`src/rtl/regfile_wb_arbiter_pkg.sv`:
```
// Shared sizing and requester numbering for the writeback arbiter.
package regfile_wb_arbiter_pkg;
  localparam int unsigned XLEN = 32;
  localparam int unsigned AW   = 5;
  localparam int unsigned NREQ = 3;

  localparam int unsigned REQ_ALU = 0;
  localparam int unsigned REQ_LSU = 1;
  localparam int unsigned REQ_MDU = 2;

  localparam int unsigned ZERO_REG = 0;
endpackage

```
`src/rtl/regfile_wb_arbiter_rr_arbiter.sv`:
```
// Round-robin arbiter: one-hot grant to the first requester after the last winner.
module rr_arbiter #(
  parameter int unsigned N  = 3,
  parameter int unsigned IW = (N > 1) ? $clog2(N) : 1
) (
  input  logic          clk,
  input  logic          rst_n,
  input  logic [N-1:0]  req,
  output logic [N-1:0]  gnt,
  output logic [IW-1:0] gnt_idx
);
  logic [IW-1:0] last;
  logic          found;
  int unsigned   idx;

  // Scan last+1 .. last+N (mod N) and grant the first active request.
  always_comb begin
    gnt     = '0;
    gnt_idx = '0;
    found   = 1'b0;
    idx     = 0;
    for (int unsigned k = 1; k <= N; k++) begin
      idx = (32'(last) + k) % N;
      if (!found && req[IW'(idx)]) begin
        gnt[IW'(idx)] = 1'b1;
        gnt_idx       = IW'(idx);
        found         = 1'b1;
      end
    end
  end

  // Any active request is accepted, so the pointer moves whenever one exists.
  always_ff @(posedge clk or negedge rst_n) begin
    if (!rst_n) begin
      last <= IW'(N - 1);
    end else if (|req) begin
      last <= gnt_idx;
    end
  end
endmodule

```
`src/rtl/regfile_wb_arbiter.sv`:
```
// Writeback arbiter: round-robin select, one-cycle write stage, pending-write scoreboard.
module regfile_wb_arbiter #(
  parameter int unsigned NREQ = regfile_wb_arbiter_pkg::NREQ,
  parameter int unsigned XLEN = regfile_wb_arbiter_pkg::XLEN,
  parameter int unsigned AW   = regfile_wb_arbiter_pkg::AW
) (
  input  logic                 clk,
  input  logic                 reset,
  input  logic [NREQ-1:0]      req_valid,
  output logic [NREQ-1:0]      req_ready,
  input  logic [NREQ*AW-1:0]   req_addr,
  input  logic [NREQ*XLEN-1:0] req_data,
  input  logic                 iss_valid,
  input  logic [AW-1:0]        iss_rd,
  output logic                 iss_ready,
  output logic [2**AW-1:0]     busy,
  output logic [AW-1:0]        wr_addr,
  output logic [XLEN-1:0]      wr_data,
  output logic                 RegWrite
);
  import regfile_wb_arbiter_pkg::*;

  localparam int unsigned IW = (NREQ > 1) ? $clog2(NREQ) : 1;

  logic [IW-1:0]     gnt_idx;
  logic              xfer;
  logic [AW-1:0]     sel_addr;
  logic [XLEN-1:0]   sel_data;
  logic [2**AW-1:0]  busy_nxt;

  rr_arbiter #(.N(NREQ), .IW(IW)) u_arb (
    .clk     (clk),
    .rst_n   (reset),
    .req     (req_valid),
    .gnt     (req_ready),
    .gnt_idx (gnt_idx)
  );

  assign xfer      = |req_valid;
  assign iss_ready = ~busy[iss_rd];

  // Mux the winning requester's address and data.
  always_comb begin
    sel_addr = '0;
    sel_data = '0;
    for (int unsigned i = 0; i < NREQ; i++) begin
      if (xfer && (IW'(i) == gnt_idx)) begin
        sel_addr = req_addr[i*AW +: AW];
        sel_data = req_data[i*XLEN +: XLEN];
      end
    end
  end

  // Write stage: register the winner; x0 updates addr/data but never enables the write.
  always_ff @(posedge clk or negedge reset) begin
    if (!reset) begin
      RegWrite <= 1'b0;
      wr_addr  <= '0;
      wr_data  <= '0;
    end else begin
      RegWrite <= xfer && (sel_addr != AW'(ZERO_REG));
      if (xfer) begin
        wr_addr <= sel_addr;
        wr_data <= sel_data;
      end
    end
  end

  // Scoreboard next state: clear on writeback, then set on issue so a same-edge set wins.
  always_comb begin
    busy_nxt = busy;
    if (xfer && (sel_addr != AW'(ZERO_REG))) begin
      busy_nxt[sel_addr] = 1'b0;
    end
    if (iss_valid && iss_ready && (iss_rd != AW'(ZERO_REG))) begin
      busy_nxt[iss_rd] = 1'b1;
    end
    busy_nxt[ZERO_REG] = 1'b0;
  end

  // Scoreboard register.
  always_ff @(posedge clk or negedge reset) begin
    if (!reset) begin
      busy <= '0;
    end else begin
      busy <= busy_nxt;
    end
  end
endmodule

```
`config.mk`:
```
export PLATFORM = asap7
export DESIGN_NAME = regfile_wb_arbiter
export DESIGN_NICKNAME = d
export VERILOG_FILES = /design/src/rtl/regfile_wb_arbiter_pkg.sv /design/src/rtl/regfile_wb_arbiter_rr_arbiter.sv /design/src/rtl/regfile_wb_arbiter.sv
export SDC_FILE = /design/constraint.sdc
export NUM_CORES = 1
export LEC_CHECK = 0
export BUFFER_PORTS_ARGS = -buffer_cell BUFx2_ASAP7_75t_R
export CORE_MARGIN = 1.2
export CORE_UTILIZATION = 30
export CORNER = TC
export CTS_CLUSTER_DIAMETER = 40
export DETAILED_ROUTE_END_ITERATION = 6
export HOLD_SLACK_MARGIN = 2.0
export PLACE_DENSITY_LB_ADDON = 0.3
export SLEW_MARGIN = 20
export SYNTH_ARGS = -nofsm -noshare
export SYNTH_HDL_FRONTEND = slang
export SYNTH_HIERARCHICAL = 1
export SYNTH_MINIMUM_KEEP_SIZE = 0
export SYNTH_SLANG_ARGS = --single-unit
```
`constraint.sdc`:
```
# times in ps, capacitances in fF
create_clock -name clk -period 524 [get_ports clk]
set_input_delay 52.4 -clock clk [delete_from_list [all_inputs] [get_ports clk]]
set_output_delay 52.4 -clock clk [all_outputs]
set_load 10 [all_outputs]
```
==> qor.csv <==
stage;metric;value;unit
outcome;outcome;finished clean;
timing;post-layout min period;408.6;ps
logic_synthesis;Seq cells post-synth;71;
clock_tree;CTS buffer count;9;
clock_tree;Clock Latency Late Sink;64;ps
clock_tree;CTS tree;done;
detailed_routing;Final ANT Viol Nets;0;
grt;total track usage;7.652;%
grt;grt ovf;0;
logic_synthesis;Synth area leader;DFFASRHQNx1;
clock_tree;CTS Sinks;71;
clock_tree;root buf cell;BUFx4;
power;Pleak;0.05733;uW
floorplanning;Core Rows;53;
placed_design;GPL Wtd Cong;0.5419;
setup_path;kind of critical path;reg -> reg;
timing;Tcrit/Tclk final;77.97;%
floorplanning;io pins;196;
placed_design;buffers added on ports;194;
grt;first-pass GRT wire length;2865;um
final_layout;final instance area;85.58;um^2
detailed_routing;residual DRC count;0;
logic_synthesis;sequential-to-total area share from yosys stat;41.40;%
logic_synthesis;share of the synthesized area in the top cell type;41.40;%
clock_tree;post-CTS sizing;0;
detailed_routing;Total Wirelength;1882;um
placed_design;HPWL Detailed;1463;um
setup_path;CP Data Required Time;569;ps
grt;vias in the first global route;5305;
timing;RSZ-0062 raised after global routing;false;
placed_design;Placed Instance Area;83.09;um^2
clock_tree;H-tree depth;3;
power;Clk pwr share;13.1;%
logic_synthesis;Synth warnings;33;
floorplanning;Die X;17.12;um
logic_synthesis;syn avg cell area;0.1285;um^2
detailed_routing;WL per Instance;2.161;um
setup_path;worst path arrival time;454;ps
detailed_routing;via count;5745;
setup_path;crit end category;register;
setup_path;CP startpoint kind;register;
timing;clk_skew;4.975;ps
timing;Least-Margin Pin Slew;176.0;ps
logic_synthesis;dominant cells by area after synthesis;DFFASRHQNx1, AO21x1, OA21x2, INVx1, AO32x1;
timing;Achievable Freq;2448;MHz
setup_path;Crit Path Max Fanout;42;
power;VDD IR max;3273;uV
logic_synthesis;cells after synthesis;506;
floorplanning;Die Y;17.12;um
detailed_routing;Initial DRC Count;126;
grt;largest net degree at the start of global routing;48;
power;total power;845.4;uW
flow_run;Max-Cap Viols;0;
timing;Final TNS setup;0;ps
power;Int Pwr;429.1;uW
placed_design;Post-Place Cells;852;
setup_path;worst-case reg-to-reg path depth;10;
final_layout;fraction of layout cells with a size suffix above 1;42.35;%
timing;Worst slew margin;45.00;%
power;Net Sw Power;416.2;uW
clock_tree;Clock Path Buffers;2;
final_layout;fin cells;871;
final_layout;diode count;0;
floorplanning;Die ar.;293.1;um^2
logic_synthesis;Post-Synthesis Cell Area;65.01;um^2
detailed_routing;TritonRoute pass-1 iters;4;
timing;Slew Viols, Final;0;
hold_path;Hold Crit Class;in -> reg;
final_layout;fin nets;883;
power;power share of the combinational group;58.7;%
hold_path;hold-critical path depth;2;
timing;Setup Viol. Count Final;0;
power;switching share of power;49.23;%
floorplanning;Initial Util;31.04;%
clock_tree;clock-pin slew on the worst setup and hold paths;24;ps
floorplanning;Core Footprint;209.4;um^2
power;pwr dens;9878;nW/um^2
final_layout;Area growth syn-to-layout;31.64;%
timing;Final Hold Fails;0;
logic_synthesis;Unique masters post-synth;30;
detailed_routing;DR vias/cell;6.596;
power;Sequential Power Share;28.3;%
## power groups by stage
stage / clock network (uW) / logic [uW] / registers, uW
floorplan: 0 / 396 / 241
finish: 110 / 496 / 239
detailed placement: 0 / 498 / 244
global placement: 0 / 497 / 243
global route: 119 / 516 / 242
CTS: 113 / 498 / 239
## area by class of cell
class / instances / area (um^2)
fillers: 1172 / 123.8
multi-input cells: 318 / 31.29
flip-flops and latches: 71 / 26.91
repair buffers: 204 / 15.63
inverters: 85 / 3.805
tie cells: 72 / 3.149
well taps: 106 / 3.091
clock buffers: 13 / 1.545
clock inverters: 2 / 0.1604
## critical path: stages, from the launching register on
cell	delay [ps]
DFFASRHQNx1	77
INVx1	26
AO21x1	28
AOI221x1	26
BUFx6f	38
NAND2x1	13
OA211x2	39
OR3x1	51
AND3x1	36
NAND2x1	17
AO32x1	29
## layout by cell type (no fill, tap or decap)
| master | n |
|---|---|
| AOI221x1 | 1 |
| OA21x2 | 65 |
| AO32x1 | 26 |
| AO21x1 | 93 |
| OR3x1 | 6 |
| BUFx16f | 2 |
| NOR2x2 | 1 |
| AOI22x1 | 1 |
| INVx3 | 2 |
| BUFx2 | 197 |
| INVx4 | 1 |
| BUFx6f | 3 |
| OR4x1 | 8 |
| NOR2x1 | 11 |
| INVx2 | 4 |
| TIEHIx1 | 71 |
| INVx1 | 80 |
| OR2x2 | 2 |
| NOR3x1 | 5 |
| BUFx10 | 1 |
| AO222x2 | 2 |
| TIELOx1 | 1 |
| OA211x2 | 14 |
| AND3x1 | 24 |
| BUFx8 | 2 |
| AOI21x1 | 12 |
| OAI21x1 | 2 |
| MAJx2 | 1 |
| NAND2x1 | 29 |
| DFFASRHQNx1 | 71 |
| OR3x2 | 1 |
| AND2x2 | 14 |
| BUFx4 | 9 |
| BUFx3 | 3 |
## through the flow
stage               util, %  setup WS, ps  hold slack, ps
finish                40.87         115.4           16.25
global route          40.87         100.7           13.04
CTS                   40.49         113.9           14.38
detailed placement    39.68         115.5           57.33
global placement      39.68         121.1           57.97
floorplan                 -         63.75           25.73
## timing repair
action                     in CTS  in global routing
hold endpoints to repair        0                  3
setup endpoints to repair       0                  0
setup buffers                   0                  0
hold buffers                    0                  2
## per-layer routing
layer | wire [um] | track usage, % | vias up
M3 | 794 | 13.05 | 426
M4 | 305 | 5.203 | 103
M7 | 0 | 0 | -
M1 | - | - | 2185
M6 | 0 | 0 | 0
M5 | 93 | 2.858 | 0
M2 | 687 | 16.92 | 3031
## path summary, 6_finish.rpt
check,from,end,slack (ps)
worst min register to register,wr_addr[1],wr_addr[1],56
worst max register to register,u_arb/last[1],busy[7],115
worst min-delay path,req_valid[2],u_arb/last[1],16
worst max-delay path,u_arb/last[1],busy[7],115
max in group asynchronous,reset,wr_data[16],400
min in group asynchronous,reset,RegWrite,16
## registers in the layout, indices dropped and copies added, names as in the netlist
signal      count
RegWrite        1
u_arb/last      2
wr_addr         5
busy           31
wr_data        32
## Yosys cell counts, drive strengths merged
cell	n
OR4	8
INV	85
AOI22	1
AO32	26
AND3	24
OR2	2
OA21	65
AOI21	12
NAND2	29
AO222	2
AND2	14
AOI221	1
NOR3	5
TIELO	1
TIEHI	2
BUF	29
OAI21	2
DFFASRHQN	71
OR3	7
NOR2	12
MAJ	1
OA211	14
AO21	93
## kinds of logic after synthesis
kind of cell | Yosys count | share of synthesized area [%]
and+or+nand+nor | 101 | 14.44
other | 3 | 0.2018
DFF | 71 | 41.40
adders and majority gates | 1 | 0.2018
AOI/OAI and AO/OA | 216 | 33.48
buffers and inverters | 114 | 10.27
(Power assumes the default switching activity.)
